[config.mk]
export PLATFORM = ihp-sg13g2
export DESIGN_NAME = arb_mux
export DESIGN_NICKNAME = d
export VERILOG_FILES = /design/src/rtl/arb_mux.sv
export SDC_FILE = /design/constraint.sdc
export NUM_CORES = 1
export LEC_CHECK = 0
export BUFFER_PORTS_ARGS = -buffer_cell sg13g2_buf_2
export CORE_AREA = 25 25 88 91
export CTS_CLUSTER_DIAMETER = 50
export DETAILED_ROUTE_END_ITERATION = 10
export DIE_AREA = 0 0 113 116
export PLACE_DENSITY_LB_ADDON = 0.25
export SLEW_MARGIN = 20
export SYNTH_ARGS = -nofsm -noshare
export SYNTH_HDL_FRONTEND = slang
export SYNTH_SLANG_ARGS = --single-unit
[constraint.sdc]
create_clock -name clk -period 0.84 [get_ports clk]
set_input_delay 0.21 -clock clk [delete_from_list [all_inputs] [get_ports clk]]
set_output_delay 0.21 -clock clk [all_outputs]
set_load 0.05 [all_outputs]
[src/rtl/arb_mux.sv]
// Round-robin N:1 arbiter feeding a one-entry registered output stage.
// Define ARB_MUX_LOCK_EN to add in_last/out_last and hold the grant across multi-beat packets.
module arb_mux #(
    parameter int unsigned D_SIZE  = 2,
    parameter int unsigned D_COUNT = 3,
    parameter int unsigned A_SIZE  = 2
) (
    input  logic                      clk,
    input  logic                      rst,
    input  logic [D_SIZE*D_COUNT-1:0] in_data,
    input  logic [D_COUNT-1:0]        in_valid,
    output logic [D_COUNT-1:0]        in_ready,
    output logic [D_SIZE-1:0]         out_data,
    output logic [A_SIZE-1:0]         out_sel,
    output logic                      out_valid,
    input  logic                      out_ready
`ifdef ARB_MUX_LOCK_EN
    ,
    input  logic [D_COUNT-1:0]        in_last,
    output logic                      out_last
`endif
);

    localparam int unsigned IdxW = (D_COUNT > 1) ? $clog2(D_COUNT) : 1;

    logic [D_COUNT-1:0][D_SIZE-1:0] slot_data;
    assign slot_data = in_data;

    logic [A_SIZE-1:0] last_q, last_d;
    logic [D_SIZE-1:0] data_q, data_d;
    logic [A_SIZE-1:0] sel_q, sel_d;
    logic              valid_q, valid_d;

    logic              load_ok;
    logic              locked;
    logic              grant_found;
    logic [A_SIZE-1:0] grant_idx;
    logic [D_SIZE-1:0] grant_data;
    logic              xfer;

`ifdef ARB_MUX_LOCK_EN
    typedef enum logic {StIdle, StLocked} state_e;
    state_e state_q, state_d;
    logic   last_q_flag, last_d_flag;
    logic   grant_last;

    assign locked = (state_q == StLocked);
`else
    assign locked = 1'b0;
`endif

    assign load_ok = !valid_q || out_ready;

    always_comb begin
        grant_found = 1'b0;
        grant_idx   = '0;
        if (locked) begin
            // While locked, last_q already names the locked channel.
            for (int unsigned i = 0; i < D_COUNT; i++) begin
                if (A_SIZE'(i) == last_q && in_valid[i[IdxW-1:0]]) begin
                    grant_found = 1'b1;
                    grant_idx   = A_SIZE'(i);
                end
            end
        end else begin
            for (int unsigned i = 0; i < D_COUNT; i++) begin
                if (!grant_found && in_valid[i[IdxW-1:0]] && A_SIZE'(i) > last_q) begin
                    grant_found = 1'b1;
                    grant_idx   = A_SIZE'(i);
                end
            end
            for (int unsigned i = 0; i < D_COUNT; i++) begin
                if (!grant_found && in_valid[i[IdxW-1:0]] && A_SIZE'(i) <= last_q) begin
                    grant_found = 1'b1;
                    grant_idx   = A_SIZE'(i);
                end
            end
        end
    end

    assign xfer = !rst && load_ok && grant_found;

    always_comb begin
        in_ready   = '0;
        grant_data = '0;
        for (int unsigned i = 0; i < D_COUNT; i++) begin
            if (A_SIZE'(i) == grant_idx) begin
                in_ready[i[IdxW-1:0]] = xfer;
                grant_data            = slot_data[i[IdxW-1:0]];
            end
        end
    end

`ifdef ARB_MUX_LOCK_EN
    always_comb begin
        grant_last = 1'b0;
        for (int unsigned i = 0; i < D_COUNT; i++) begin
            if (A_SIZE'(i) == grant_idx) begin
                grant_last = in_last[i[IdxW-1:0]];
            end
        end
    end

    always_comb begin
        state_d     = state_q;
        last_d_flag = last_q_flag;
        if (xfer) begin
            last_d_flag = grant_last;
            unique case (state_q)
                StIdle:   if (!grant_last) state_d = StLocked;
                StLocked: if (grant_last)  state_d = StIdle;
                default:  state_d = StIdle;
            endcase
        end
    end

    assign out_last = last_q_flag;
`endif

    always_comb begin
        last_d  = last_q;
        data_d  = data_q;
        sel_d   = sel_q;
        valid_d = valid_q;
        if (xfer) begin
            last_d  = grant_idx;
            data_d  = grant_data;
            sel_d   = grant_idx;
            valid_d = 1'b1;
        end else if (load_ok) begin
            valid_d = 1'b0;
        end
    end

    always_ff @(posedge clk) begin
        if (rst) begin
            last_q  <= A_SIZE'(D_COUNT - 1);
            data_q  <= '0;
            sel_q   <= '0;
            valid_q <= 1'b0;
`ifdef ARB_MUX_LOCK_EN
            state_q     <= StIdle;
            last_q_flag <= 1'b0;
`endif
        end else begin
            last_q  <= last_d;
            data_q  <= data_d;
            sel_q   <= sel_d;
            valid_q <= valid_d;
`ifdef ARB_MUX_LOCK_EN
            state_q     <= state_d;
            last_q_flag <= last_d_flag;
`endif
        end
    end

    assign out_data  = data_q;
    assign out_sel   = sel_q;
    assign out_valid = valid_q;

endmodule
==> results.yml, run 1 <==
run_status:
  status: "finished, violations left"
  failed_checks: "negative setup slack"
cts:
  clk_path_buf_depth: 2
  cts_hold_buf: 0
  insertion_delay_ps: 150
  cts_sinks: 6
  htreeDepth: 1
  cts_tree: "done"
  cts_buffers: 3
  cts-root-buf: "buf_2"
  path_clk_slew_ps: 50
layout:
  final_nets: 106
  multi_input_area_sq_um: 359
  area_growth_pct: 67.1
  final_util_pct: 28.5
  n_fill_cell: 282
  drive_above_1_share_pct: 41.9
  n_antenna_cell: 0
  ff_latch_area_sq_um: 299
  postLayoutCellArea_sq_um: 1140
die:
  rows: 17
  die_h_um: 116
  core-area_sq_um: 4010
  die_x_um: 113
  nWellTaps: 0
  initial_core_util_pct: 17.1
  die_area_sq_um: 13100
  ios: 20
synth:
  yosysTopAreaCell: "dfrbpq_1"
  syn_area_sq_um: 684
  seq_area_frac_synth_pct: 43.0
  synth_xor_area_share_pct: 0
  yosys_warnings: 1
  synth_compound_area_share_pct: 17.0
  ys_types: 21
  synth_top_cell_area_share_pct: 43.0
  synthCells: 47
  yosys-mux-area-fraction_pct: 0
  yosys_register_bits: 6
  avgSynthCellArea_sq_um: 14.6
  synth_simple_gate_area_share_pct: 31.8
  ys_top_cells_by_area: "dfrbpq_1 (43%), a21oi_1 (6.6%), a22oi_1 (6.3%)"
  synth_comb_area_leader: "simple AND/OR/NAND/NOR gates"
sta:
  period_minus_slack_ps: 1010
  rsz0062_at_grt: "true"
  fin_skew_ps: 0.485
  fin_ws_ps: -169
  setup_viol: 5
  finalHoldViolations: 0
  post-route-period-util_pct: 120
  max_slew_margin_pct: 95.3
  tightest_slew_ps: 117
  drv_slew: 0
  fanout_violations: 0
  fmax_ghz: 0.991
routing:
  route.metal4.wl_um: 0
  drtIter0Drc: 18
  drc: 0
  metal2_length_um: 1440
  dr_total_vias: 423
  drt_pass1_iterations: 3
  metal3RoutedLength_um: 555
  antenna_left: 0
  viasPerCell: 4.55
  post_drt_wl_per_cell_um: 21.5
  routed_wl_um: 2000
worst_hold_path:
  hold_class: "primary input to register"
placed_design:
  hpwl_um: 1700
  portBuffers: 19
  place_area_sq_um: 998
  routabilityCongestion: 0.475
critical_path:
  critPathRequiredTime_ps: 630
  worstSetupPathType: "register to output port"
  worst-path-max-fanout: 3
  cp.arrival_ps: 800
  end_kind: "output port"
  start_kind: "register"
power_and_ir_drop:
  peakVddDrop_uv: 6590
  p_per_area_nw_per_um2: 684
  leakage_nw: 185
job:
  cap_violations: 0
global_routing:
  grt_start_max_net_pins: 7
  grt_pass1_wl_um: 3070
  track_usage_pct: 2.29
  grt-ovfl-total: 0
  grt_pass1_vias: 467
  antenna_found_initial: 0
==> synthesized netlist by cell type (all sizes together) <==
| library cell | count |
|---|---|
| o21ai | 3 |
| tiehi | 1 |
| nand2 | 4 |
| nand3b | 1 |
| or3 | 1 |
| nor2b | 4 |
| nand2b | 2 |
| dfrbpq | 6 |
| buf | 2 |
| a22oi | 4 |
| nor2 | 2 |
| nor3 | 1 |
| or2 | 3 |
| and2 | 2 |
| nand3 | 3 |
| inv | 3 |
| a21oi | 5 |
==> stage by stage <==
step | cells | hold WS [ps] | setup TNS [ps] | worst slack (ps) | power [mW]
floorplan | 52 | 263 | -357 | -182 | 0.524
global placement | 87 | 298 | -944 | -187 | 0.594
detailed placement | 87 | 296 | -976 | -185 | 0.596
CTS | 94 | 268 | -614 | -173 | 0.780
global route | 93 | 271 | -1040 | -238 | 0.823
finish | 93 | 272 | -577 | -169 | 0.782
==> power breakdown <==
| group | internal [mW] | switching, mW | total (mW) |
|---|---|---|---|
| clock network | 0.0837 | 0.0770 | 0.161 |
| logic | 0.0936 | 0.108 | 0.202 |
| registers | 0.410 | 0.00924 | 0.420 |
| total | 0.588 | 0.194 | 0.782 |
==> routing by layer <==
metal	track usage, %	part of all wire (%)	up-vias
Metal4	0	0	0
Metal5	0	0	-
Metal2	7.14	72	174
Metal1	-	-	249
Metal3	2.49	28	0
==> critical path, stage by stage (launching register included) <==
cell      delay, ps
dfrbpq_2        190
nor2b_2          80
or3_1           190
nor2b_2          90
buf_8           110
==> registers in the layout (all words and copies together), names as in the netlist <==
| register | flops |
|---|---|
| last_q | 2 |
| out_data | 2 |
| out_sel | 1 |
| out_valid | 1 |
==> path summary, 6_finish.rpt <==
path                            slack (ps)        from     endpoint  depth (start not counted)
worst min-delay path                   270         rst    last_q[0]                          3
worst min register to register         310  out_sel[1]   out_sel[1]                          2
worst max-delay path                  -170   out_valid  in_ready[0]                          4
worst max register to register         -50   out_valid  out_data[0]                          6
==> cell families (layout without fill, tap and decap cells) <==
| logic type | Yosys count | after routing |
|---|---|---|
| AOI/OAI and AO/OA | 12 | 12 |
| buffers and inverters | 5 | 46 |
| DFF | 6 | 6 |
| other | 1 | 6 |
| and+or+nand+nor | 23 | 23 |
==> layout make-up <==
type | count | share of cell area [%]
Sequential cell | 6 | 26.2
Timing Repair Buffer | 39 | 33.8
Tie cell | 6 | 3.81
Inverter | 3 | 1.75
Clock buffer | 4 | 3.02
Multi-Input combinational cell | 35 | 31.4
==> repair_timing <==
action | 4_1_cts | 5_1_grt
setup buffers | 10 | 3
endpoints found under the setup margin | 4 | 8
pin swaps | 7 | 9
resized for setup | 9 | 9
==> placed cells by master (no fill, tap or decap), types with 2 or more instances in the layout <==
| cell | synthesis | final |
|---|---|---|
| buf_2 | 0 | 20 |
| dfrbpq_1 | 6 | 3 |
| tiehi | 1 | 6 |
| and2_1 | 2 | 2 |
| dfrbpq_2 | 0 | 3 |
| nand2_1 | 4 | 3 |
| o21ai_1 | 3 | 3 |
| a21oi_2 | 0 | 2 |
| buf_1 | 1 | 18 |
| nand3_1 | 3 | 3 |
| a22oi_1 | 4 | 4 |
| nand2b_1 | 2 | 2 |
| nor2b_2 | 1 | 3 |
| or2_1 | 2 | 2 |
| a21oi_1 | 5 | 3 |
| buf_8 | 1 | 4 |
| inv_2 | 1 | 2 |
Power figures use the tool's default switching activity.
==> run 2: changes to the inputs <==
SETUP_SLACK_MARGIN = 0.5   (was default)
==> results.yml, run 2 (synthesis results as in run 1) <==
run_status:
  status: "finished, violations left"
  failed_checks: "negative setup slack"
sta:
  fin_skew_ps: 4.63
  finalHoldViolations: 0
  fin_ws_ps: -177
  holdWs_ps: 263
  tightest_slew_ps: 138
  period_minus_slack_ps: 1020
  fmax_ghz: 0.983
  fanout_violations: 0
  max_slew_margin_pct: 94.5
  drv_slew: 0
  post-route-period-util_pct: 121
  setup_viol: 7
  rsz0062_at_grt: "true"
power_and_ir_drop:
  leakage_nw: 177
  peakVddDrop_uv: 6090
  finalPower_mw: 0.828
  p_per_area_nw_per_um2: 627
die:
  nWellTaps: 0
  die_area_sq_um: 13100
  ios: 20
  die_x_um: 113
  die_h_um: 116
  rows: 17
  core-area_sq_um: 4010
  initial_core_util_pct: 17.1
routing:
  post_drt_wl_per_cell_um: 18.8
  metal2_length_um: 1310
  routed_wl_um: 2010
  viasPerCell: 4.51
  antenna_left: 0
  route.metal4.wl_um: 11
  drc: 0
  metal3RoutedLength_um: 686
  dr_total_vias: 483
  drtIter0Drc: 14
  drt_pass1_iterations: 4
cts:
  cts_hold_buf: 0
  clk_path_buf_depth: 2
  cts-root-buf: "buf_2"
  insertion_delay_ps: 150
  cts_buffers: 3
  cts_sinks: 6
  cts_tree: "done"
  htreeDepth: 1
  path_clk_slew_ps: 50
critical_path:
  critPathRequiredTime_ps: 630
  end_kind: "output port"
  slowest_stage: "dfrbpq_2"
  rrSetupSlack_ps: -100
  worstPathCellList: "nor2b_2, o21ai_1, nand3_1, inv_2, buf_8"
  worstSetupPathType: "register to output port"
  cp_slowest_stage_delay_ps: 210
  start_kind: "register"
  worst-path-max-fanout: 4
  reg2reg_depth: 7
  r2r_end: "out_data[0]"
  r2r-start: "out_valid"
  cp.arrival_ps: 810
worst_hold_path:
  min_to: "last_q[0]"
  hold_class: "primary input to register"
  whs_path_depth: 3
  hold_path.startpoint: "rst"
layout:
  final_nets: 120
  layout_commonest_cell: "buf_1"
  drive_above_1_share_pct: 44.9
  area_growth_pct: 93.1
  n_antenna_cell: 0
  n_fill_cell: 279
  final_cell_mix: "buf_1 (30), buf_2 (19), buf_8 (8)"
global_routing:
  grt_pass1_vias: 481
  grt_start_max_net_pins: 7
  track_usage_pct: 2.08
  grt-ovfl-total: 0
  antenna_found_initial: 0
  grt_pass1_wl_um: 2940
placed_design:
  routabilityCongestion: 0.492
  hpwl_um: 1610
  portBuffers: 19
job:
  cap_violations: 0
-- run 2: changes by cell type in the layout (fill, tap and decap cells not counted) --
cell / delta
a21oi_1: -1
a21oi_2: +1
and2_1: -1
and2_2: +1
buf_1: +12
buf_2: -1
buf_4: -1
buf_8: +4
dfrbpq_1: -3
dfrbpq_2: +3
nand2_1: -1
nand2_2: +1
nor2_1: -1
nor2_2: +1
-- run 2: worst max path at each step --
| stage | start | end | slack, ps | cells after the start |
|---|---|---|---|---|
| global route | last_q[1] | in_ready[1] | -250 | 5 |
| finish | last_q[0] | in_ready[2] | -180 | 5 |
| global placement | in_valid[2] | in_ready[1] | -180 | 6 |
| detailed placement | in_valid[1] | in_ready[2] | -180 | 6 |
| floorplan | out_valid | out_data[0] | -180 | 6 |
| CTS | last_q[1] | in_ready[1] | -170 | 5 |
-- run 2: per-stage QoR --
stage / std cells / util, % / worst slack (ps) / TNS (ps) / instance area (sq um)
global route: 107 / 32.9 / -245 / -1300 / 1320
floorplan: 52 / - / -181 / -356 / 748
detailed placement: 91 / 25.8 / -183 / -941 / 1040
CTS: 105 / 31.8 / -167 / -725 / 1280
global placement: 91 / 25.8 / -179 / -936 / 1040
finish: 107 / 32.9 / -177 / -773 / 1320
-- run 2: routing by layer --
layer / global-route usage (%) / up-vias / part of all wire, %
Metal5: 0 / - / 0
Metal3: 2.55 / 4 / 34
Metal1: - / 278 / -
Metal2: 6.15 / 201 / 65
Metal4: 0 / 0 / 0.55
-- run 2: layout make-up --
cell class                 instances  area [sq um]  area share [%]
tie                                6          43.5            3.30
clock buffer                       4          34.5            2.61
timing repair buffer              53           544            41.2
inverter                           3          20.0            1.51
multi-input combinational         35           374            28.3
sequential                         6           305            23.1
-- run 2: worst max-delay path: cells and delay by family (launching register included) --
family	cells	cell delay (ps)
DFF	1	210
buffers and inverters	2	150
AOI/OAI and AO/OA	1	110
and+or+nand+nor	2	170
-- run 2: where the power goes --
part,total (mW),internal (mW),switching (mW)
clock network,0.159,0.0837,0.0751
logic,0.243,0.128,0.115
registers,0.426,0.414,0.0122
-- run 2: repair_timing --
action	CTS	global route
resized for setup	22	8
setup buffers	10	2
endpoints found under the setup margin	14	14
pin swaps	11	5
==> run 3: changes to the inputs <==
--- a/config.mk
+++ b/config.mk
@@ -7,3 +7,4 @@
 export LEC_CHECK = 0
-export BUFFER_PORTS_ARGS = -buffer_cell sg13g2_buf_2
+export CELL_PAD_IN_SITES_DETAIL_PLACEMENT = 0
+export CELL_PAD_IN_SITES_GLOBAL_PLACEMENT = 1
 export CORE_AREA = 25 25 88 91
@@ -12,2 +13,3 @@
 export DIE_AREA = 0 0 113 116
+export DONT_BUFFER_PORTS = 1
 export PLACE_DENSITY_LB_ADDON = 0.25
--- a/constraint.sdc
+++ b/constraint.sdc
@@ -3,2 +3,2 @@
 set_output_delay 0.21 -clock clk [all_outputs]
-set_load 0.05 [all_outputs]
+set_load 0.005 [all_outputs]
==> results.yml, run 3 (synthesis results as in run 1) <==
run_status:
  status: "finished, violations left"
  failed_checks: "negative setup slack"
power_and_ir_drop:
  leakage_nw: 191
  p_per_area_nw_per_um2: 730
  p_clk_share_pct: 23.2
  power_frac_seq_pct: 60.9
  power.switching_mw: 0.137
  p_sw_share_pct: 19.6
  finalPower_mw: 0.699
  peakVddDrop_uv: 2700
  p_int_mw: 0.562
  comb_power_share_pct: 15.9
critical_path:
  reg2reg_depth: 7
  worst-path-max-fanout: 2
  crit_family: "simple AND/OR/NAND/NOR gates"
  rrSetupSlack_ps: -90
  cp.arrival_ps: 730
  r2r-start: "last_q[1]"
  cp.buffers_inverters: 1
  slowest_stage: "dfrbpq_1"
  worstPathCellList: "nor2b_2, or3_1, nor2b_2, buf_2"
  end_kind: "output port"
  cpMostUsedCell: "nor2b_2"
  worstSetupPathType: "register to output port"
  r2r_end: "out_data[0]"
  start_kind: "register"
  cp_slowest_stage_delay_ps: 180
  critPathRequiredTime_ps: 630
cts:
  htreeDepth: 1
  insertion_delay_ps: 150
  cts-root-buf: "buf_2"
  cts_sinks: 6
  path_clk_slew_ps: 40
  cts_buffers: 3
  cts_tree: "done"
  clk_path_buf_depth: 2
sta:
  fmax_ghz: 1.06
  max_slew_margin_pct: 94.1
  tightest_slew_ps: 149
  rsz0062_at_grt: "true"
  fin_skew_ps: 6.53
  fin_ws_ps: -102
  period_minus_slack_ps: 942
  drv_slew: 0
  fanout_violations: 0
  finalHoldViolations: 0
  post-route-period-util_pct: 112
  setup_viol: 7
routing:
  viasPerCell: 5.13
  drt_pass1_iterations: 4
  drc: 0
  dr_total_vias: 385
  routed_wl_um: 2020
  antenna_left: 0
  drtIter0Drc: 37
  post_drt_wl_per_cell_um: 26.9
layout:
  n_antenna_cell: 0
  postLayoutCellArea_sq_um: 958
  layout_commonest_cell: "buf_1"
  final_cell_mix: "buf_1 (15), buf_2 (8), tiehi (6)"
  drive_above_1_share_pct: 34.7
  final_nets: 88
  n_fill_cell: 303
  area_growth_pct: 40.1
  final_util_pct: 23.9
  layoutNonFillerInstCount: 75
global_routing:
  grt_pass1_wl_um: 2990
  track_usage_pct: 2.32
  grt_start_max_net_pins: 9
  grt-ovfl-total: 0
  grt_pass1_vias: 390
  antenna_found_initial: 0
worst_hold_path:
  hold_class: "primary input to register"
  hold_path.startpoint: "rst"
  whs_path_depth: 1
  min_to: "last_q[0]"
job:
  cap_violations: 0
die:
  ios: 20
  rows: 17
  die_x_um: 113
  initial_core_util_pct: 17.1
  core-area_sq_um: 4010
  die_area_sq_um: 13100
  die_h_um: 116
  nWellTaps: 0
placed_design:
  hpwl_um: 1610
  place_area_sq_um: 758
  portBuffers: 0
  routabilityCongestion: 0.465
  dp.cells: 59
## run 3: repair_timing
| item | CTS | global route |
|---|---|---|
| resized for setup | 5 | 14 |
| hold buffers | 0 | 0 |
| pin swaps | 3 | 13 |
| setup endpoints to repair | 14 | 14 |
| setup buffers | 7 | 5 |
## run 3: routing by layer
layer | track usage [%] | vias up | part of all wire [%] | wire length, um
Metal5 | 0 | - | 0 | 0
Metal4 | 0 | 0 | 0.94 | 19
Metal3 | 2.83 | 4 | 32 | 653
Metal2 | 6.86 | 169 | 67 | 1350
Metal1 | - | 212 | - | -
## run 3: final cells by class
| class | count | area [sq um] | share of cell area, % |
|---|---|---|---|
| clock buffers | 4 | 34.5 | 3.60 |
| inverters | 3 | 18.1 | 1.89 |
| multi-input cells | 35 | 365 | 38.1 |
| flip-flops and latches | 6 | 303 | 31.6 |
| tie cells | 6 | 43.5 | 4.55 |
| repair buffers | 21 | 194 | 20.3 |
## run 3: worst reg2reg max path, stage delays in order, from the launching register on
cell	delay (ps)
dfrbpq_2	210
or2_1	110
o21ai_1	60
buf_1	100
buf_1	60
and2_2	100
a22oi_1	60
o21ai_1	100
## run 3: power groups by stage
stage,combinational [mW],clock [mW],sequential (mW)
finish,0.111,0.162,0.426
CTS,0.0861,0.169,0.426
global route,0.126,0.189,0.428
detailed placement,0.0754,0,0.427
floorplan,0.0602,0,0.421
global placement,0.0758,0,0.427
## run 3: how the worst max path moves through the flow
stage | startpoint | to | depth (start not counted)
final | out_valid | in_ready[0] | 4
after global routing | last_q[0] | in_ready[2] | 4
after CTS | out_valid | in_ready[2] | 4
after detailed placement | in_valid[1] | out_data[0] | 6
after global placement | in_valid[1] | out_data[0] | 6
after floorplan | in_valid[0] | out_data[0] | 6
## run 3: stage by stage
stage                     worst slack, ps  TNS, ps  hold slack (ps)
after floorplan                      61.4        0              263
after global placement              -13.6    -13.6              268
after detailed placement            -14.1    -14.1              268
after CTS                            -111     -488              106
after global routing                 -201    -1240             92.2
final                                -102     -515              108
